The PDK used here is IHP SG13G2 with a modified .lib file: the timing, capacitance and power values were changed, while the .lef, .gds and wire RC files are unchanged. All results below are for the modified .lib, and differ from what the original PDK gives.

[src/rtl/maquina_bebidas_param.sv]
// ============================================================================
// Module   : maquina_bebidas_param
// Purpose  : Parametrised multi-channel beverage dispenser controller.
// Revision : 1.0 - initial release
// ============================================================================
`default_nettype none

module maquina_bebidas_param #(
  parameter int N_CH   = 2,
  parameter int DOSE_W = 8,
  parameter int STEP   = 25,
  parameter int CNT_W  = 16
) (
  input  logic                                   clk,
  input  logic                                   reset,
  input  logic                                   inicio,
  input  logic                                   cancelar,
  input  logic [N_CH*DOSE_W-1:0]                 doses,
  output logic [N_CH-1:0]                        valvula,
  output logic [((N_CH > 1) ? $clog2(N_CH) : 1)-1:0] canal,
  output logic [DOSE_W-1:0]                      volume,
  output logic                                   ocupado,
  output logic                                   pronto,
  output logic                                   abortado,
  output logic                                   erro,
  output logic [CNT_W-1:0]                       copos
);

  localparam int CW = (N_CH > 1) ? $clog2(N_CH) : 1;
  localparam logic [DOSE_W:0] C_STEP = (DOSE_W+1)'(STEP);

  localparam logic [1:0] ST_ESPERA   = 2'd0;
  localparam logic [1:0] ST_ENCHENDO = 2'd1;
  localparam logic [1:0] ST_PRONTO   = 2'd2;

  logic [DOSE_W-1:0] w_dose_in [N_CH];
  logic [DOSE_W-1:0] r_dose    [N_CH];
  logic [1:0]        r_state;
  logic [CW-1:0]     r_canal;
  logic [DOSE_W-1:0] r_volume;
  logic [CNT_W-1:0]  r_copos;
  logic              r_erro;
  logic              r_abortado;

  logic              w_any_in;
  logic [CW-1:0]     w_first_ch;
  logic              w_has_next;
  logic [CW-1:0]     w_next_ch;
  logic [DOSE_W-1:0] w_cur_dose;
  logic [DOSE_W:0]   w_rem;
  logic [DOSE_W:0]   w_inc;
  logic [DOSE_W:0]   w_vol_sum;
  logic              w_last;
  logic [N_CH-1:0]   w_valvula;

  for (genvar gi = 0; gi < N_CH; gi++) begin : g_unpack
    assign w_dose_in[gi] = doses[gi*DOSE_W +: DOSE_W];
  end

  // Lowest nonzero channel on the port: descending scan so the smallest index wins.
  always_comb begin
    w_any_in   = 1'b0;
    w_first_ch = '0;
    for (int i = N_CH - 1; i >= 0; i--) begin
      if (w_dose_in[i] != '0) begin
        w_any_in   = 1'b1;
        w_first_ch = CW'(i);
      end
    end
  end

  always_comb begin
    w_has_next = 1'b0;
    w_next_ch  = '0;
    for (int i = N_CH - 1; i >= 0; i--) begin
      if ((CW'(i) > r_canal) && (r_dose[i] != '0)) begin
        w_has_next = 1'b1;
        w_next_ch  = CW'(i);
      end
    end
  end

  // Increment is clipped to the remainder; one extra bit keeps the sum exact.
  always_comb begin
    w_cur_dose = r_dose[r_canal];
    w_rem      = {1'b0, w_cur_dose} - {1'b0, r_volume};
    w_inc      = (w_rem < C_STEP) ? w_rem : C_STEP;
    w_vol_sum  = {1'b0, r_volume} + w_inc;
    w_last     = (w_vol_sum == {1'b0, w_cur_dose});
  end

  always_comb begin
    w_valvula = '0;
    if (r_state == ST_ENCHENDO) begin
      w_valvula[r_canal] = 1'b1;
    end
  end

  always_ff @(posedge clk or posedge reset) begin
    if (reset) begin
      r_state    <= ST_ESPERA;
      r_canal    <= '0;
      r_volume   <= '0;
      r_copos    <= '0;
      r_erro     <= 1'b0;
      r_abortado <= 1'b0;
      for (int i = 0; i < N_CH; i++) begin
        r_dose[i] <= '0;
      end
    end else begin
      r_erro     <= 1'b0;
      r_abortado <= 1'b0;
      case (r_state)
        ST_ESPERA: begin
          if (inicio) begin
            for (int i = 0; i < N_CH; i++) begin
              r_dose[i] <= w_dose_in[i];
            end
            if (!w_any_in) begin
              r_erro <= 1'b1;
            end else begin
              r_canal  <= w_first_ch;
              r_volume <= '0;
              r_state  <= ST_ENCHENDO;
            end
          end
        end
        ST_ENCHENDO: begin
          // Cancel takes priority over any fill progress on the same edge.
          if (cancelar) begin
            r_state    <= ST_ESPERA;
            r_volume   <= '0;
            r_canal    <= '0;
            r_abortado <= 1'b1;
          end else if (w_last) begin
            r_volume <= '0;
            if (w_has_next) begin
              r_canal <= w_next_ch;
            end else begin
              r_canal <= '0;
              r_state <= ST_PRONTO;
              r_copos <= r_copos + 1'b1;
            end
          end else begin
            r_volume <= w_vol_sum[DOSE_W-1:0];
          end
        end
        ST_PRONTO: begin
          r_state <= ST_ESPERA;
        end
        default: begin
          r_state <= ST_ESPERA;
        end
      endcase
    end
  end

  // Reported volume includes the increment being dispensed in the current cycle.
  assign volume   = (r_state == ST_ENCHENDO) ? w_vol_sum[DOSE_W-1:0] : '0;
  assign valvula  = w_valvula;
  assign canal    = r_canal;
  assign ocupado  = (r_state == ST_ENCHENDO) || (r_state == ST_PRONTO);
  assign pronto   = (r_state == ST_PRONTO);
  assign erro     = r_erro;
  assign abortado = r_abortado;
  assign copos    = r_copos;

endmodule

`default_nettype wire
[config.mk]
export PLATFORM = ihp-sg13g2
export DESIGN_NAME = maquina_bebidas_param
export DESIGN_NICKNAME = d
export VERILOG_FILES = /design/src/rtl/maquina_bebidas_param.sv
export SDC_FILE = /design/constraint.sdc
export NUM_CORES = 1
export LEC_CHECK = 0
export BUFFER_PORTS_ARGS = -buffer_cell sg13g2_buf_2
export CAP_MARGIN = 20
export CORE_ASPECT_RATIO = 0.5
export CORE_MARGIN = 22
export CORE_UTILIZATION = 40
export CTS_CLUSTER_SIZE = 7
export DETAILED_ROUTE_END_ITERATION = 8
export GPL_TIMING_DRIVEN = 0
export LIB_FILES = /design/modified/sg13g2_stdcell_typ_1p20V_25C.lib
export PLACE_DENSITY = 0.68
export RECOVER_POWER = 100
export SYNTH_ARGS = -nofsm -noshare
export SYNTH_HDL_FRONTEND = slang
export SYNTH_SLANG_ARGS = --single-unit
[constraint.sdc]
create_clock -name clk -period 3.75 [get_ports clk]
set_input_delay 0.375 -clock clk [delete_from_list [all_inputs] [get_ports clk]]
set_output_delay 0.375 -clock clk [all_outputs]
set_load 0.03 [all_outputs]
[ihp-sg13g2_excerpts/config.mk]
# Some lines of ihp-sg13g2/config.mk
# The design's config.mk overrides what is set with ?=.
export DONT_USE_CELLS += \
sg13g2_lgcp_1 \
sg13g2_sighold \
sg13g2_slgcp_1 \
sg13g2_dfrbp_2
export CORE_MARGIN ?= 17.5
export PLACE_DENSITY ?= 0.65
export MIN_ROUTING_LAYER    ?= Metal2
export MAX_ROUTING_LAYER    ?= Metal5
[ihp-sg13g2_excerpts/tech.lef]
# Some lines of ihp-sg13g2/lef/sg13g2_tech.lef
LAYER Metal1
  TYPE ROUTING ;
  DIRECTION HORIZONTAL ;
  PITCH 0.42 ;
  WIDTH 0.16 ;
END Metal1
LAYER Metal2
  TYPE ROUTING ;
  DIRECTION VERTICAL ;
  PITCH 0.48 ;
  WIDTH 0.20 ;
END Metal2
LAYER Metal3
  TYPE ROUTING ;
  DIRECTION HORIZONTAL ;
  PITCH 0.42 ;
  WIDTH 0.20 ;
END Metal3
LAYER Metal4
  TYPE ROUTING ;
  DIRECTION VERTICAL ;
  PITCH 0.48 ;
  WIDTH 0.20 ;
END Metal4
LAYER Metal5
  TYPE ROUTING ;
  DIRECTION HORIZONTAL ;
  PITCH 0.42 ;
  WIDTH 0.20 ;
END Metal5
# Some lines of ihp-sg13g2/lef/sg13g2_stdcell.lef
SITE CoreSite
  CLASS CORE ;
  SIZE 0.48 BY 3.78 ;
END CoreSite
[ihp-sg13g2_excerpts/setRC.tcl]
# Some lines of ihp-sg13g2/setRC.tcl
# Resistance in kohm and capacitance in pF, per um of wire. Final timing uses extracted values instead.
set_layer_rc -layer Metal2 -resistance 2.53519E-03 -capacitance 1.69121E-04
set_layer_rc -layer Metal3 -resistance 1.54329E-03 -capacitance 1.82832E-04
set_layer_rc -layer Metal4 -resistance 6.31424E-04 -capacitance 1.66454E-04
set_layer_rc -layer Metal5 -resistance 6.84051E-04 -capacitance 8.57431E-05
set_wire_rc -signal -resistance 2.07259E-03 -capacitance 1.73072E-04
set_wire_rc -clock -resistance 2.48603E-03 -capacitance 1.44812E-04
[ihp-sg13g2_excerpts/modified/cells.lib]
/* modified .lib (not the original values) */
/* Excerpt of the modified library that the flow read. It holds, for a selection of cell families,
   the type with the most instances after synthesis of run 1. Some cells of the worst setup path
   after layout of run 1 are included. Some of that path's arcs have their delay table, with only
   the index points near the path's slews and loads. Of an arc's conditions, only those that set its
   delay on the path are kept. The other tables are samples, cut to their first index points.
   Everything else is left out. */
/* /design/modified/sg13g2_stdcell_typ_1p20V_25C.lib (modified) */
library (sg13g2_stdcell_typ_1p20V_25C) {
  delay_model : table_lookup;
  capacitive_load_unit (1,pf);
  leakage_power_unit : "1pW";
  time_unit : "1ns";
  voltage_unit : "1V";
  input_threshold_pct_fall : 50;
  input_threshold_pct_rise : 50;
  nom_voltage : 1.2;
  output_threshold_pct_fall : 50;
  output_threshold_pct_rise : 50;
  slew_lower_threshold_pct_fall : 20;
  slew_lower_threshold_pct_rise : 20;
  slew_upper_threshold_pct_fall : 80;
  slew_upper_threshold_pct_rise : 80;
  power_lut_template (POWER_7x7ds1) {
    variable_1 : input_transition_time;
    variable_2 : total_output_net_capacitance;
  }
  lu_table_template (TIMING_DELAY_7x7ds1) {
    variable_1 : input_net_transition;
    variable_2 : total_output_net_capacitance;
  }
  power_lut_template (passive_POWER_7x1ds1) {
    variable_1 : input_transition_time;
  }
  cell (sg13g2_a21oi_1) {
    area : 9.072;
    cell_leakage_power : 54.949;
    pin (Y) {
      direction : "output";
      function : "!((A1*A2)+B1)";
    }
    pin (A1) {
      direction : "input";
      capacitance : 0.00337559;
    }
    pin (A2) {
      direction : "input";
      capacitance : 0.00341543;
    }
    pin (B1) {
      direction : "input";
      capacitance : 0.00322368;
    }
  }
  cell (sg13g2_a221oi_1) {
    area : 14.5152;
    pin (Y) {
      direction : "output";
      function : "!((A1*A2)+(B1*B2)+C1)";
      timing () {
        related_pin : "B2";
        timing_sense : negative_unate;
        timing_type : combinational;
        when : "(A1 * !A2 * B1 * !C1)";
        cell_rise (TIMING_DELAY_7x7ds1) {
          index_1 ("0.0186, 0.0966");
          index_2 ("0.001, 0.0234, 0.039");
          values ( \
            "0.095529, 0.273141, 0.395296", \
            "0.121278, 0.300455, 0.422907" \
          );
        }
      }
    }
    pin (A1) {
      direction : "input";
      capacitance : 0.00332254;
    }
    pin (A2) {
      direction : "input";
      capacitance : 0.00336277;
    }
    pin (B1) {
      direction : "input";
      capacitance : 0.00327547;
    }
    pin (B2) {
      direction : "input";
      capacitance : 0.00338306;
    }
    pin (C1) {
      direction : "input";
      capacitance : 0.00319861;
    }
  }
  cell (sg13g2_and2_1) {
    area : 9.072;
    cell_leakage_power : 67.4289;
    pin (X) {
      direction : "output";
      function : "(A*B)";
    }
    pin (A) {
      direction : "input";
      capacitance : 0.00315277;
    }
    pin (B) {
      direction : "input";
      capacitance : 0.00314479;
    }
  }
  cell (sg13g2_and3_1) {
    area : 12.7008;
    pin (X) {
      direction : "output";
      function : "(A*B*C)";
      timing () {
        related_pin : "C";
        timing_sense : positive_unate;
        timing_type : combinational;
        cell_fall (TIMING_DELAY_7x7ds1) {
          index_1 ("0.0966, 0.174");
          index_2 ("0.001, 0.0234, 0.039");
          values ( \
            "0.0753186, 0.1169, 0.141747", \
            "0.0935704, 0.136114, 0.161018" \
          );
        }
      }
    }
    pin (A) {
      direction : "input";
      capacitance : 0.00314429;
    }
    pin (B) {
      direction : "input";
      capacitance : 0.00311787;
    }
    pin (C) {
      direction : "input";
      capacitance : 0.00312788;
    }
  }
  cell (sg13g2_buf_1) {
    area : 7.2576;
    cell_leakage_power : 55.1585;
    pin (X) {
      direction : "output";
      function : "A";
      timing () {
        related_pin : "A";
        timing_sense : positive_unate;
        timing_type : combinational;
        cell_fall (TIMING_DELAY_7x7ds1) {
          index_1 ("0.0186, 0.0966, 0.174");
          index_2 ("0.001, 0.0234, 0.039");
          values ( \
            "0.0358348, 0.0733659, 0.0970863", \
            "0.0581273, 0.0966525, 0.120418", \
            "0.0716863, 0.111156, 0.134995" \
          );
        }
      }
    }
    pin (A) {
      direction : "input";
      capacitance : 0.0026708;
    }
  }
  cell (sg13g2_dfrbpq_1) {
    area : 48.9888;
    cell_leakage_power : 336.941;
    pin (Q) {
      direction : "output";
      function : "IQ";
      timing () {
        related_pin : "CLK";
        timing_sense : non_unate;
        timing_type : rising_edge;
        cell_rise (TIMING_DELAY_7x7ds1) {
          index_1 ("0.0186, 0.0966");
          index_2 ("0.0234, 0.039");
          values ( \
            "0.170598, 0.203951", \
            "0.199971, 0.233413" \
          );
        }
      }
    }
    pin (CLK) {
      direction : "input";
      capacitance : 0.00423761;
      internal_power () {
        rise_power (passive_POWER_7x1ds1) {
          index_1 ("0.0186, 0.0966, 0.174");
          values ( \
            "0.0082851, 0.00799537, 0.00801517" \
          );
        }
      }
    }
    pin (D) {
      direction : "input";
      capacitance : 0.00217202;
    }
    pin (RESET_B) {
      direction : "input";
      capacitance : 0.00778259;
    }
    ff (IQ,IQN) {
      clear : "RESET_B'";
      clocked_on : "CLK";
      next_state : "D";
    }
  }
  cell (sg13g2_inv_1) {
    area : 5.4432;
    cell_leakage_power : 55.4428;
    pin (Y) {
      direction : "output";
      function : "!(A)";
      timing () {
        related_pin : "A";
        timing_sense : negative_unate;
        timing_type : combinational;
        cell_rise (TIMING_DELAY_7x7ds1) {
          index_1 ("0.0186, 0.0966, 0.174");
          index_2 ("0.001, 0.0234");
          values ( \
            "0.0178913, 0.0738603", \
            "0.0346551, 0.11082", \
            "0.0430296, 0.140096" \
          );
        }
      }
    }
    pin (A) {
      direction : "input";
      capacitance : 0.00412913;
    }
  }
  cell (sg13g2_mux2_1) {
    area : 18.144;
    cell_leakage_power : 229.095;
    pin (X) {
      direction : "output";
      function : "(!S*A0)+(S*A1)";
      timing () {
        related_pin : "S";
        timing_sense : negative_unate;
        timing_type : combinational;
        when : "(A0 * !A1)";
        cell_fall (TIMING_DELAY_7x7ds1) {
          index_1 ("0.0186, 0.0966, 0.174");
          index_2 ("0.001, 0.0234");
          values ( \
            "0.079006, 0.11667", \
            "0.0980354, 0.135658", \
            "0.110162, 0.147717" \
          );
        }
      }
      internal_power () {
        related_pin : "S";
        rise_power (POWER_7x7ds1) {
          index_1 ("0.0186, 0.0966");
          index_2 ("0.001, 0.0234");
          values ( \
            "0.00934907, 0.00974109", \
            "0.00925499, 0.00962713" \
          );
        }
      }
    }
    pin (A0) {
      direction : "input";
      capacitance : 0.00283616;
    }
    pin (A1) {
      direction : "input";
      capacitance : 0.0029423;
    }
    pin (S) {
      direction : "input";
      capacitance : 0.00515132;
    }
  }
  cell (sg13g2_nand2_1) {
    area : 7.2576;
    cell_leakage_power : 64.9965;
    pin (Y) {
      direction : "output";
      function : "!(A*B)";
      timing () {
        related_pin : "A";
        timing_sense : negative_unate;
        timing_type : combinational;
        cell_rise (TIMING_DELAY_7x7ds1) {
          index_1 ("0.0186, 0.0966, 0.174");
          index_2 ("0.001, 0.0234, 0.039");
          values ( \
            "0.0147667, 0.0564592, 0.0845624", \
            "0.0284086, 0.0841834, 0.113289", \
            "0.0352165, 0.10615, 0.138732" \
          );
        }
      }
    }
    pin (A) {
      direction : "input";
      capacitance : 0.00369399;
    }
    pin (B) {
      direction : "input";
      capacitance : 0.00381199;
    }
  }
  cell (sg13g2_nor2_1) {
    area : 7.2576;
    cell_leakage_power : 83.7527;
    pin (Y) {
      direction : "output";
      function : "!(A+B)";
    }
    pin (A) {
      direction : "input";
      capacitance : 0.00428736;
    }
    pin (B) {
      direction : "input";
      capacitance : 0.00411587;
    }
  }
  cell (sg13g2_nor4_1) {
    area : 10.8864;
    pin (Y) {
      direction : "output";
      function : "!(A+B+C+D)";
      timing () {
        related_pin : "B";
        timing_sense : negative_unate;
        timing_type : combinational;
        cell_rise (TIMING_DELAY_7x7ds1) {
          index_1 ("0.0186, 0.0966");
          index_2 ("0.001, 0.0234, 0.039");
          values ( \
            "0.0710227, 0.241802, 0.359077", \
            "0.0870624, 0.258628, 0.376287" \
          );
        }
      }
    }
    pin (A) {
      direction : "input";
      capacitance : 0.00421132;
    }
    pin (B) {
      direction : "input";
      capacitance : 0.00423423;
    }
    pin (C) {
      direction : "input";
      capacitance : 0.00419099;
    }
    pin (D) {
      direction : "input";
      capacitance : 0.00399395;
    }
  }
  cell (sg13g2_o21ai_1) {
    area : 9.072;
    cell_leakage_power : 129.173;
    pin (Y) {
      direction : "output";
      function : "!((A1+A2)*B1)";
      timing () {
        related_pin : "A1";
        timing_sense : negative_unate;
        timing_type : combinational;
        cell_rise (TIMING_DELAY_7x7ds1) {
          index_1 ("0.0186, 0.0966, 0.174");
          index_2 ("0.001, 0.0234");
          values ( \
            "0.0601573, 0.201264", \
            "0.0858135, 0.230429", \
            "0.102496, 0.255389" \
          );
        }
      }
    }
    pin (A1) {
      direction : "input";
      capacitance : 0.00360756;
    }
    pin (A2) {
      direction : "input";
      capacitance : 0.00357444;
    }
    pin (B1) {
      direction : "input";
      capacitance : 0.0034343;
    }
  }
  cell (sg13g2_or2_1) {
    area : 9.072;
    cell_leakage_power : 70.0859;
    pin (X) {
      direction : "output";
      function : "(A+B)";
    }
    pin (A) {
      direction : "input";
      capacitance : 0.00269094;
    }
    pin (B) {
      direction : "input";
      capacitance : 0.00250386;
    }
  }
  cell (sg13g2_or3_1) {
    area : 12.7008;
    pin (X) {
      direction : "output";
      function : "(A+B+C)";
      timing () {
        related_pin : "C";
        timing_sense : positive_unate;
        timing_type : combinational;
        cell_fall (TIMING_DELAY_7x7ds1) {
          index_1 ("0.0186, 0.0966, 0.174");
          index_2 ("0.001, 0.0234");
          values ( \
            "0.107008, 0.177992", \
            "0.13424, 0.205842", \
            "0.156147, 0.228991" \
          );
        }
      }
    }
    pin (A) {
      direction : "input";
      capacitance : 0.00282771;
    }
    pin (B) {
      direction : "input";
      capacitance : 0.00275512;
    }
    pin (C) {
      direction : "input";
      capacitance : 0.00261936;
    }
  }
  cell (sg13g2_xnor2_1) {
    area : 14.5152;
    cell_leakage_power : 169.447;
    pin (Y) {
      direction : "output";
      function : "!(A^B)";
      timing () {
        related_pin : "A";
        timing_sense : non_unate;
        timing_type : combinational;
        cell_rise (TIMING_DELAY_7x7ds1) {
          index_1 ("0.0186, 0.0966");
          index_2 ("0.001, 0.0234, 0.039");
          values ( \
            "0.0364454, 0.124898, 0.185152", \
            "0.0548983, 0.146451, 0.206949" \
          );
        }
      }
      internal_power () {
        related_pin : "B";
        rise_power (POWER_7x7ds1) {
          index_1 ("0.0186, 0.0966, 0.174");
          index_2 ("0.001, 0.0234");
          values ( \
            "0.00811375, 0.00808003", \
            "0.00776982, 0.00793062", \
            "0.00777551, 0.00794484" \
          );
        }
      }
    }
    pin (A) {
      direction : "input";
      capacitance : 0.00764563;
    }
    pin (B) {
      direction : "input";
      capacitance : 0.0069201;
    }
  }
}
The following results are with the modified .lib, not the original.
# Cells and area after synthesis of run 1, for the excerpt's cell types
[synth_cell_usage]
columns = ["cell", "count", "total_area_um2"]
rows = [
  ["dfrbpq_1", 45, 2204.5],
  ["nor2_1", 36, 261.3],
  ["nand2_1", 34, 246.8],
  ["mux2_1", 27, 489.9],
  ["xnor2_1", 27, 391.9],
  ["a21oi_1", 22, 199.6],
  ["inv_1", 22, 119.8],
  ["o21ai_1", 15, 136.1],
  ["and2_1", 13, 117.9],
  ["nor4_1", 10, 108.9],
  ["a221oi_1", 6, 87.1],
  ["buf_1", 6, 43.5],
  ["and3_1", 5, 63.5],
  ["or2_1", 5, 45.4],
  ["or3_1", 2, 25.4],
  ["other types (14)", 63, 698.1],
  ["all cells", 338, 5239.6],
]

# Cell delays on the worst setup path of the routed design of run 1
# With extracted wires. A load is pins plus wire; the timer also models wire resistance, so a delay can differ from the table's value at that load.
[layout_launch]
kind = "register to output"
launch_clk_at_ns = 0.1172
[layout_arcs]
columns = ["cell", "arc", "edge_in_out", "wire_delay_in_ns", "in_slew_ns", "load_pF", "cell_delay_ns"]
rows = [
  ["dfrbpq_1", "CLK -> Q", "rise -> rise", 0.0000, 0.0216, 0.0339, 0.1939],
  ["mux2_1", "S -> X", "rise -> fall", 0.0007, 0.1101, 0.0036, 0.1044],
  ["buf_1", "A -> X", "fall -> fall", 0.0000, 0.0209, 0.0213, 0.0702],
  ["buf_1", "A -> X", "fall -> fall", 0.0006, 0.0504, 0.0369, 0.1031],
  ["or3_1", "C -> X", "fall -> fall", 0.0006, 0.0814, 0.0232, 0.1994],
  ["and3_1", "A -> X", "fall -> fall", 0.0003, 0.0884, 0.0029, 0.0674],
  ["buf_1", "A -> X", "fall -> fall", 0.0000, 0.0158, 0.0333, 0.0873],
  ["a221oi_1", "A2 -> Y", "fall -> rise", 0.0001, 0.0738, 0.0104, 0.1997],
  ["nor4_1", "A -> Y", "rise -> fall", 0.0001, 0.1705, 0.0112, 0.0784],
  ["a221oi_1", "B2 -> Y", "fall -> rise", 0.0002, 0.0517, 0.0039, 0.1292],
  ["buf_1", "A -> X", "rise -> rise", 0.0000, 0.1045, 0.0466, 0.1463],
  ["a21o_1", "A2 -> X", "rise -> rise", 0.0007, 0.1324, 0.0274, 0.1884],
  ["a22oi_1", "A1 -> Y", "rise -> fall", 0.0004, 0.1070, 0.0106, 0.1112],
  ["nor4_1", "B -> Y", "fall -> rise", 0.0001, 0.0839, 0.0354, 0.3459],
  ["a221oi_1", "A2 -> Y", "rise -> fall", 0.0004, 0.4000, 0.0141, 0.2163],
  ["and3_1", "C -> X", "fall -> fall", 0.0002, 0.1498, 0.0114, 0.1075],
  ["mux2_1", "S -> X", "fall -> rise", 0.0001, 0.0338, 0.0046, 0.0759],
  ["buf_1", "A -> X", "rise -> rise", 0.0000, 0.0215, 0.0323, 0.0960],
]
[layout_path_end]
arrival_ns = 2.6430
required_ns = 3.3750
path_slack_ns = 0.7320

The following results are with the modified .lib, not the original.
==> impl_metrics.env, run 1 <==
export IMPL_maxSlewHeadroom_pct=84.0
export IMPL_cts_resized=0
export IMPL_yosysMostFrequentCell="dfrbpq_1"
export IMPL_drv_fanout=0
export IMPL_clock_fmax_mhz=331
export IMPL_dieArea_mm2=0.0257
export IMPL_min_path_type="reg2reg"
export IMPL_synth_main_ff_cell="dfrbpq_1"
export IMPL_wl_um=10600
export IMPL_num_nets_final=433
export IMPL_start_kind="register"
export IMPL_status="finished, final reports clean"
export IMPL_setup_worst_path_start="canal"
export IMPL_finalWorstSetupSlack_ns=0.732
export IMPL_start_util_pct=40.8
export IMPL_register_area_mm2=0.00220
export IMPL_synth_largest_area_cell="dfrbpq_1"
export IMPL_metal4_usage_pct=0
export IMPL_synth_seq_cells=45
export IMPL_required_ns=3.38
export IMPL_dr_pass1_iters=4
export IMPL_grt_ovfl_total=0
export IMPL_r2r_start="canal"
export IMPL_cts_setup_buffers=0
export IMPL_maxCapViolCount=0
export IMPL_placementRows=21
export IMPL_drt_iter0_markers=108
export IMPL_drive_above_1_share_pct=7.49
export IMPL_avgSynthCellArea_um2=15.5
export IMPL_grt_max_degree=9
export IMPL_min_to="copos[15]"
export IMPL_dp_hpwl_um=8650
export IMPL_min_period_ns=3.02
export IMPL_dp_slack_ns=1.21
export IMPL_ys_top_cells_by_count="dfrbpq_1 (45), nor2_1 (36), nand2_1 (34)"
export IMPL_grt_pass1_vias=2682
export IMPL_yosys_warnings=1
export IMPL_globalRoutemetal3Util_pct=8.70
export IMPL_finalSetupViolCount=0
export IMPL_htree_levels=3
export IMPL_peakVddDrop_mv=3.75
export IMPL_drt_metal2_wl_um=5800
export IMPL_synth_cell_types=29
export IMPL_track_usage_pct=5.56
export IMPL_port_buffers=50
export IMPL_antenna_cells=0
export IMPL_ant_nets=0
export IMPL_metal3_length_um=4590
export IMPL_place_congestion=0.513
export IMPL_yosysTopAreaCellShare_pct=42.1
export IMPL_fillers=794
export IMPL_grt_use_metal2_pct=14.2
export IMPL_slew_viol_final=0
export IMPL_cp_max_fo=8
export IMPL_crit_path_end_kind="output port"
export IMPL_min_delay_start="copos[15]"
export IMPL_multi_input_area_mm2=0.00281
export IMPL_vias=2557
export IMPL_rsz0062_at_grt="false"
export IMPL_post_route_drc_count=0
export IMPL_clk_path_buf_depth=2
export IMPL_clk_root_buffer_cell="buf_8"
export IMPL_via_per_inst=6.18
export IMPL_p_per_area_mw_per_mm2=392
export IMPL_die_h_um=125
export IMPL_synth_area_top_cells="dfrbpq_1 (42%), mux2_1 (9.3%), xnor2_1 (7.5%), nor2_1 (5.0%), nand2_1 (4.7%)"
export IMPL_skew_ns=0.00264
export IMPL_r2r_setup_slack_ns=1.22
export IMPL_antenna_found_initial=0
export IMPL_cts_num_sinks=45
export IMPL_core_mm2=0.0128
export IMPL_syn_area_mm2=0.00524
export IMPL_whs_ns=0.213
export IMPL_yosysSeqAreaShare_pct=42.1
export IMPL_dieWidth_um=206
export IMPL_ios=51
export IMPL_rr_worst_depth=16
export IMPL_r2r_end="r_volume[7]"
export IMPL_syn_nets=358
export IMPL_total_power_mw=2.34
export IMPL_cts_hold_buf=0
export IMPL_syn_inst=338
export IMPL_clk_pin_slew_ns=0.02
export IMPL_grt_pass1_wl_um=16700
export IMPL_whs_path_depth=1
export IMPL_wl_per_cell_um=25.5
export IMPL_fin_tns_setup_ns=0
export IMPL_busiest_layer="Metal2"
export IMPL_metal4_length_um=160
export IMPL_hold_viol_final=0
export IMPL_areaGrowthSynthToFinish_pct=13.8
export IMPL_clk_latency_ns=0.12
export IMPL_finalCritPeriodShare_pct=80.5
export IMPL_power_leakage_nw=377
export IMPL_tritoncts="done"
export IMPL_critPathKind="reg2out"
export IMPL_taps=0
export IMPL_critPathArrivalTime_ns=2.64
export IMPL_worst_pin_slew_ns=0.400
export IMPL_cts_buffers=9
-- layout make-up --
type | instances | share of cell area [%]
timing repair buffer | 64 | 8.31
clock buffer | 12 | 4.29
sequential | 45 | 37.0
inverter | 22 | 2.01
multi-input combinational | 261 | 47.1
buffer | 10 | 1.34
-- stage by stage --
step | utilization, % | std cells | area [um2]
floorplan | - | 338 | 5240
global placement | 44.3 | 388 | 5690
detailed placement | 45.1 | 402 | 5800
CTS | 47.1 | 414 | 6050
global route | 46.4 | 414 | 5960
finish | 46.4 | 414 | 5960
-- routing by layer --
layer | vias to the layer above | part of all wire (%)
Metal4 | 0 | 1.5
Metal3 | 35 | 44
Metal2 | 1169 | 55
Metal5 | - | 0
Metal1 | 1353 | -
-- power breakdown --
part           total (mW)  internal, mW  switching, mW
Clock               0.370         0.213          0.156
Sequential          0.709         0.623         0.0858
Combinational        1.26         0.449          0.811
Total                2.34          1.28           1.05
-- placed cells by master, fill, tap and decap left out, drive strengths merged, types with 6 or more instances in the layout --
master,netlist,final
buf,10,86
nand3,8,8
a22oi,11,11
xor2,7,7
a221oi,6,6
a21oi,23,23
nor4,11,11
a21o,6,6
nand2,34,34
inv,22,22
nor3,11,11
dfrbpq,45,45
xnor2,27,27
o21ai,15,15
and2,13,13
nor2,36,36
mux2,27,27
-- how the worst max path moves through the flow --
stage	end	slack [ns]	cells past startpoint
floorplan	volume[7]	1.50	15
global placement	volume[7]	1.29	16
detailed placement	volume[7]	1.21	17
CTS	volume[7]	1.07	17
global route	volume[7]	0.55	17
finish	volume[7]	0.73	17
-- registers in the layout, summed over array words and instances (netlist names) --
register and cells:
copos 16, r_dose 16, r_volume 8, r_state 2, abortado 1, canal 1
erro 1
-- cell families (layout without fill, tap and decap cells) --
logic type	Yosys count	count (layout)	share of synthesized area [%]
XOR/XNOR	34	34	9.42
AND/OR/NAND/NOR	139	139	22.9
flip-flops	45	45	42.1
multiplexers	27	27	9.35
buffers and inverters	32	108	4.12
AO/OA/AOI/OAI	61	61	12.1
-- worst max-delay path: stages, from the launching register on --
cell and delay (ns):
dfrbpq_1 0.19, mux2_1 0.10, buf_1 0.07, buf_1 0.10, or3_1 0.20, and3_1 0.07, buf_1 0.09, a221oi_1 0.20
nor4_1 0.08, a221oi_1 0.13, buf_1 0.15, a21o_1 0.19, a22oi_1 0.11, nor4_1 0.35, a221oi_1 0.22, and3_1 0.11
mux2_1 0.08, buf_1 0.10
No activity file was read; power rests on OpenSTA's default activity.
==> run 2: changes to the inputs <==
- PLACE_DENSITY: 0.68 -> 0.7
- clock period: 3.75 -> 2.55 ns (I/O delays scaled with it)
The following results are with the modified .lib, not the original.
==> run 2 against run 1 <==
Against the previous run:
- power up 51%
- flip-flop and latch count unchanged
- sequential power up 48%
- clock power up 46%
- critical path depth down 1
- combinational power up 54%
- clock skew about the same
- first-iteration DRC count up 5.6%
- non-clock buffer count up 9
- via count up 1.3%
- clock-buffer cell count unchanged
- critical path type unchanged
- largest cell class unchanged
==> impl_metrics.env, run 2 (synthesized netlist as in run 1, its figures left out) <==
export IMPL_layout_common_cells="buf_1 (57), dfrbpq_1 (45), nor2_1 (36)"
export IMPL_finalCritPeriodShare_pct=95.0
export IMPL_drv_fanout=0
export IMPL_critPathArrivalTime_ns=2.17
export IMPL_track_usage_pct=5.51
export IMPL_taps=0
export IMPL_grt_pass1_wl_um=16500
export IMPL_tritoncts="done"
export IMPL_dieArea_mm2=0.0257
export IMPL_clock_fmax_mhz=413
export IMPL_die_h_um=125
export IMPL_final_common_cell="buf_1"
export IMPL_post_route_drc_count=0
export IMPL_worst_pin_slew_ns=0.331
export IMPL_finalInstanceArea_mm2=0.00608
export IMPL_place_congestion=0.485
export IMPL_seq_power_share_pct=29.7
export IMPL_cp_slowest_stage_delay_ns=0.19
export IMPL_cts_num_sinks=45
export IMPL_min_path_type="reg2reg"
export IMPL_p_int_mw=1.96
export IMPL_status="finished, final reports clean"
export IMPL_placementRows=21
export IMPL_via_per_inst=6.13
export IMPL_r2r_setup_slack_ns=0.45
export IMPL_clk_path_buf_depth=2
export IMPL_post_dp_cell_area_mm2=0.00580
export IMPL_wl_um=10600
export IMPL_port_buffers=50
export IMPL_skew_ns=0.00242
export IMPL_p_per_area_mw_per_mm2=581
export IMPL_start_kind="register"
export IMPL_rsz0062_at_grt="false"
export IMPL_min_period_ns=2.42
export IMPL_core_mm2=0.0128
export IMPL_final_util_pct=47.3
export IMPL_fin_tns_setup_ns=0
export IMPL_grt_ovfl_total=0
export IMPL_antenna_found_initial=0
export IMPL_crit_chain="mux2_1 -> buf_4 -> buf_1 -> or3_1 -> and3_1 -> buf_4 -> a21o_1 -> a22oi_1 -> nor4_1 -> nand2b_1 -> a22oi_1 -> nor4_2 -> a221oi_1 -> and3_1 -> mux2_1 -> buf_2"
export IMPL_maxSlewHeadroom_pct=86.8
export IMPL_power_switching_mw=1.57
export IMPL_critPathKind="reg2out"
export IMPL_grt_pass1_vias=2577
export IMPL_setup_worst_path_start="canal"
export IMPL_clk_latency_ns=0.12
export IMPL_swShare_pct=44.5
export IMPL_peakVddDrop_mv=14.1
export IMPL_crit_path_end_kind="output port"
export IMPL_start_util_pct=40.8
export IMPL_min_delay_start="copos[15]"
export IMPL_whs_ns=0.212
export IMPL_dieWidth_um=206
export IMPL_r2r_start="canal"
export IMPL_areaGrowthSynthToFinish_pct=16.0
export IMPL_drt_iter0_markers=114
export IMPL_slew_viol_final=0
export IMPL_combPwrFrac_pct=55.0
export IMPL_clk_pin_slew_ns=0.02
export IMPL_cp_max_fo=8
export IMPL_cts_buffers=9
export IMPL_clk_root_buffer_cell="buf_8"
export IMPL_required_ns=2.30
export IMPL_ios=51
export IMPL_power_leakage_nw=375
export IMPL_p_clk_share_pct=15.3
export IMPL_hold_viol_final=0
export IMPL_dp_hpwl_um=8500
export IMPL_antenna_cells=0
export IMPL_wl_per_cell_um=25.0
export IMPL_htree_levels=3
export IMPL_dr_pass1_iters=4
export IMPL_grt_max_degree=9
export IMPL_cp_slowest_cell="dfrbpq_1"
export IMPL_drive_above_1_share_pct=9.93
export IMPL_ant_nets=0
export IMPL_maxCapViolCount=0
export IMPL_finalSetupViolCount=0
export IMPL_vias=2591
export IMPL_num_nets_final=442
==> run 2: power groups by stage <==
stage	Clock, mW	Sequential (mW)	Combinational, mW
floorplan	0	1.04	1.43
global route	0.567	1.06	2.12
global placement	0	1.05	1.85
detailed placement	0	1.05	1.88
finish	0.539	1.05	1.94
CTS	0.545	1.05	1.89
==> run 2: path summary, 6_finish.rpt <==
path                       depth (start not counted)          end
max                                               16    volume[7]
min                                                1    copos[15]
max reg2reg                                       16    copos[13]
min reg2reg                                        1    copos[15]
max in group asynchronous                          4  r_volume[2]
min in group asynchronous                          4    r_dose[1]
==> run 2: repair_timing <==
action | CTS | global route
endpoints found under the setup margin | 3 | 3
setup buffers | 1 | 7
pin swaps | 1 | 5
hold buffers | 0 | 0
gates resized for setup | 0 | 1
==> run 2: stage by stage <==
step | cells | total power [mW] | setup WS (ns)
6_report | 423 | 3.53 | 0.128
5_1_grt | 423 | 3.75 | 0.00267
4_1_cts | 416 | 3.49 | 0.0581
3_5_place_dp | 403 | 2.93 | 0.120
3_3_place_gp | 388 | 2.90 | 0.220
2_1_floorplan | 338 | 2.47 | 0.420
==> run 2: layer usage <==
metal   wire [um]  up-vias  track usage (%)
Metal5          0        -                0
Metal4        215        0                0
Metal3       4700       46             8.78
Metal2       5650     1172             13.8
Metal1          -     1373                -
==> run 2: worst max-delay path: cells and delay by family, from the launching register on <==
family / cells / cell delay, ns
simple gates: 6 / 0.73
compound gates: 4 / 0.63
buf+inv: 4 / 0.31
flops: 1 / 0.19
mux: 2 / 0.18
==> run 2: area by class of cell <==
cell class | instances | area, um2
inverters | 22 | 120
repair buffers | 73 | 570
flip-flops and latches | 45 | 2200
plain buffers | 10 | 96.2
multi-input cells | 261 | 2830
fillers | 769 | 6760
clock buffers | 12 | 256
==> run 3: changes to the inputs <==
- CORE_ASPECT_RATIO: 0.5 -> 0.75
- CORE_UTILIZATION: 40 -> 50
- PLACE_DENSITY: 0.7 -> 0.84
The following results are with the modified .lib, not the original.
==> run 3 against run 2 <==
Against the previous run:
- via count is 3.6% higher
- die area fell by 16%
- worst hold slack got worse by 0.0013 ns
- sequential power hardly changed
- worst setup slack improved by 0.011 ns
- clock-buffer cell count unchanged
- non-clock buffer count is 2 higher
- highest routed layer unchanged
==> impl_metrics.env, run 3 (synthesized netlist as in run 1, its figures left out) <==
export IMPL_status="finished, final reports clean"
export IMPL_drt_iter0_markers=147
export IMPL_rr_worst_depth=18
export IMPL_min_path_type="reg2reg"
export IMPL_tritoncts="done"
export IMPL_place_inst=403
export IMPL_drive_above_1_share_pct=11.5
export IMPL_power_leakage_nw=240
export IMPL_antenna_cells=0
export IMPL_vias=2685
export IMPL_track_usage_pct=6.84
export IMPL_crit_cells=20
export IMPL_dieArea_mm2=0.0215
export IMPL_dr_pass1_iters=4
export IMPL_hold_viol_final=0
export IMPL_critPathArrivalTime_ns=2.16
export IMPL_dp_slack_ns=0.122
export IMPL_worst_pin_slew_ns=0.328
export IMPL_p_per_area_mw_per_mm2=572
export IMPL_clk_root_buffer_cell="buf_4"
export IMPL_placementRows=23
export IMPL_cts_buffers=9
export IMPL_slew_viol_final=0
export IMPL_place_congestion=0.545
export IMPL_taps=0
export IMPL_clk_pin_slew_ns=0.04
export IMPL_drv_fanout=0
export IMPL_critPathKind="reg2out"
export IMPL_multi_input_area_mm2=0.00283
export IMPL_cts_hold_buf=0
export IMPL_maxSlewHeadroom_pct=86.9
export IMPL_cp_max_fo=8
export IMPL_required_ns=2.30
export IMPL_grt_pass1_vias=2730
export IMPL_die_h_um=133
export IMPL_register_area_mm2=0.00221
export IMPL_antenna_found_initial=0
export IMPL_start_kind="register"
export IMPL_grt_max_degree=9
export IMPL_instances_no_fill=425
export IMPL_min_period_ns=2.41
export IMPL_cp_slowest_stage_delay_ns=0.19
export IMPL_post_route_drc_count=0
export IMPL_path_delay_family="compound AO/OA/AOI/OAI gates"
export IMPL_clock_fmax_mhz=415
export IMPL_crit_top_cell="buf_2"
export IMPL_cts_num_sinks=45
export IMPL_final_common_cell="buf_1"
export IMPL_crit_chain="mux2_1 -> buf_4 -> buf_2 -> or3_1 -> and3_1 -> buf_4 -> a221oi_1 -> buf_2 -> nor4_2 -> a221oi_1 -> buf_1 -> a21o_2 -> a22oi_1 -> nor4_2 -> a221oi_1 -> buf_2 -> buf_1 -> nand2_1 -> mux2_1 -> buf_2"
export IMPL_areaGrowthSynthToFinish_pct=14.9
export IMPL_crit_path_end_kind="output port"
export IMPL_num_nets_final=444
export IMPL_whs_path_depth=1
export IMPL_finalWorstSetupSlack_ns=0.139
export IMPL_fillers=567
export IMPL_finalCritPeriodShare_pct=94.6
export IMPL_ant_nets=0
export IMPL_cp_slowest_cell="or3_1"
export IMPL_via_per_inst=6.32
export IMPL_dieWidth_um=162
export IMPL_start_util_pct=51.0
export IMPL_core_mm2=0.0103
export IMPL_htree_levels=3
export IMPL_cp_num_buf_inv=8
export IMPL_r2r_setup_slack_ns=0.38
export IMPL_wl_per_cell_um=25.8
export IMPL_clk_latency_ns=0.16
export IMPL_peakVddDrop_mv=11.5
export IMPL_whs_ns=0.210
export IMPL_wl_um=10900
export IMPL_layout_common_cells="buf_1 (53), dfrbpq_1 (44), nor2_1 (36)"
export IMPL_dp_hpwl_um=8810
export IMPL_finalSetupViolCount=0
export IMPL_clk_path_buf_depth=2
export IMPL_grt_ovfl_total=0
export IMPL_grt_pass1_wl_um=17000
export IMPL_skew_ns=0.00330
export IMPL_ios=51
export IMPL_maxCapViolCount=0
export IMPL_port_buffers=50
run 3: changes by cell type in the layout (fill, tap and decap cells not counted):
cell / before / now
buf_1: 57 / 53
buf_2: 23 / 29
buf_4: 6 / 15
buf_8: 9 / 0
dfrbpq_1: 45 / 44
dfrbpq_2: 0 / 1
run 3: worst paths after layout:
path | startpoint | endpoint
worst max-delay path | canal | volume[6]
min in group asynchronous | reset | r_volume[1]
worst max register to register | canal | copos[13]
worst min register to register | copos[15] | copos[15]
max in group asynchronous | reset | r_dose[5]
worst min-delay path | copos[15] | copos[15]
run 3: layout make-up:
class,count,share of cell area (%)
Multi-Input combinational cell,261,47.0
Sequential cell,45,36.6
Timing Repair Buffer,75,9.91
Clock buffer,12,2.89
Inverter,22,1.99
Buffer,10,1.57
run 3: metal layers:
metal   routed length (um)  share of wire [%]  track usage (%)
Metal2                5220                 48             16.5
Metal3                5130                 47             11.3
Metal4                 603                5.5            0.128
Metal5                   0                  0                0
run 3: per-stage QoR:
stage                     cell area, um2  TNS [ns]  util [%]  total power, mW
after floorplan                     5240         0         -             2.47
after global placement              5690         0      55.5             2.86
after detailed placement            5800         0      56.5             2.96
after CTS                           5990         0      58.4             3.37
after global routing                6020   -0.0314      58.7             3.66
final                               6020         0      58.7             3.45
run 3: timing repair:
| action | in CTS | in global routing |
|---|---|---|
| hold endpoints to repair | 0 | 0 |
| gates resized for setup | 1 | 2 |
| endpoints found under the setup margin | 3 | 5 |
| pin swaps | 1 | 5 |
| setup buffers | 1 | 9 |
run 3: power breakdown:
| part | internal, mW | total, mW | switching [mW] |
|---|---|---|---|
| sequential | 0.915 | 1.05 | 0.134 |
| combinational | 0.754 | 2.02 | 1.26 |
| clock | 0.179 | 0.380 | 0.201 |
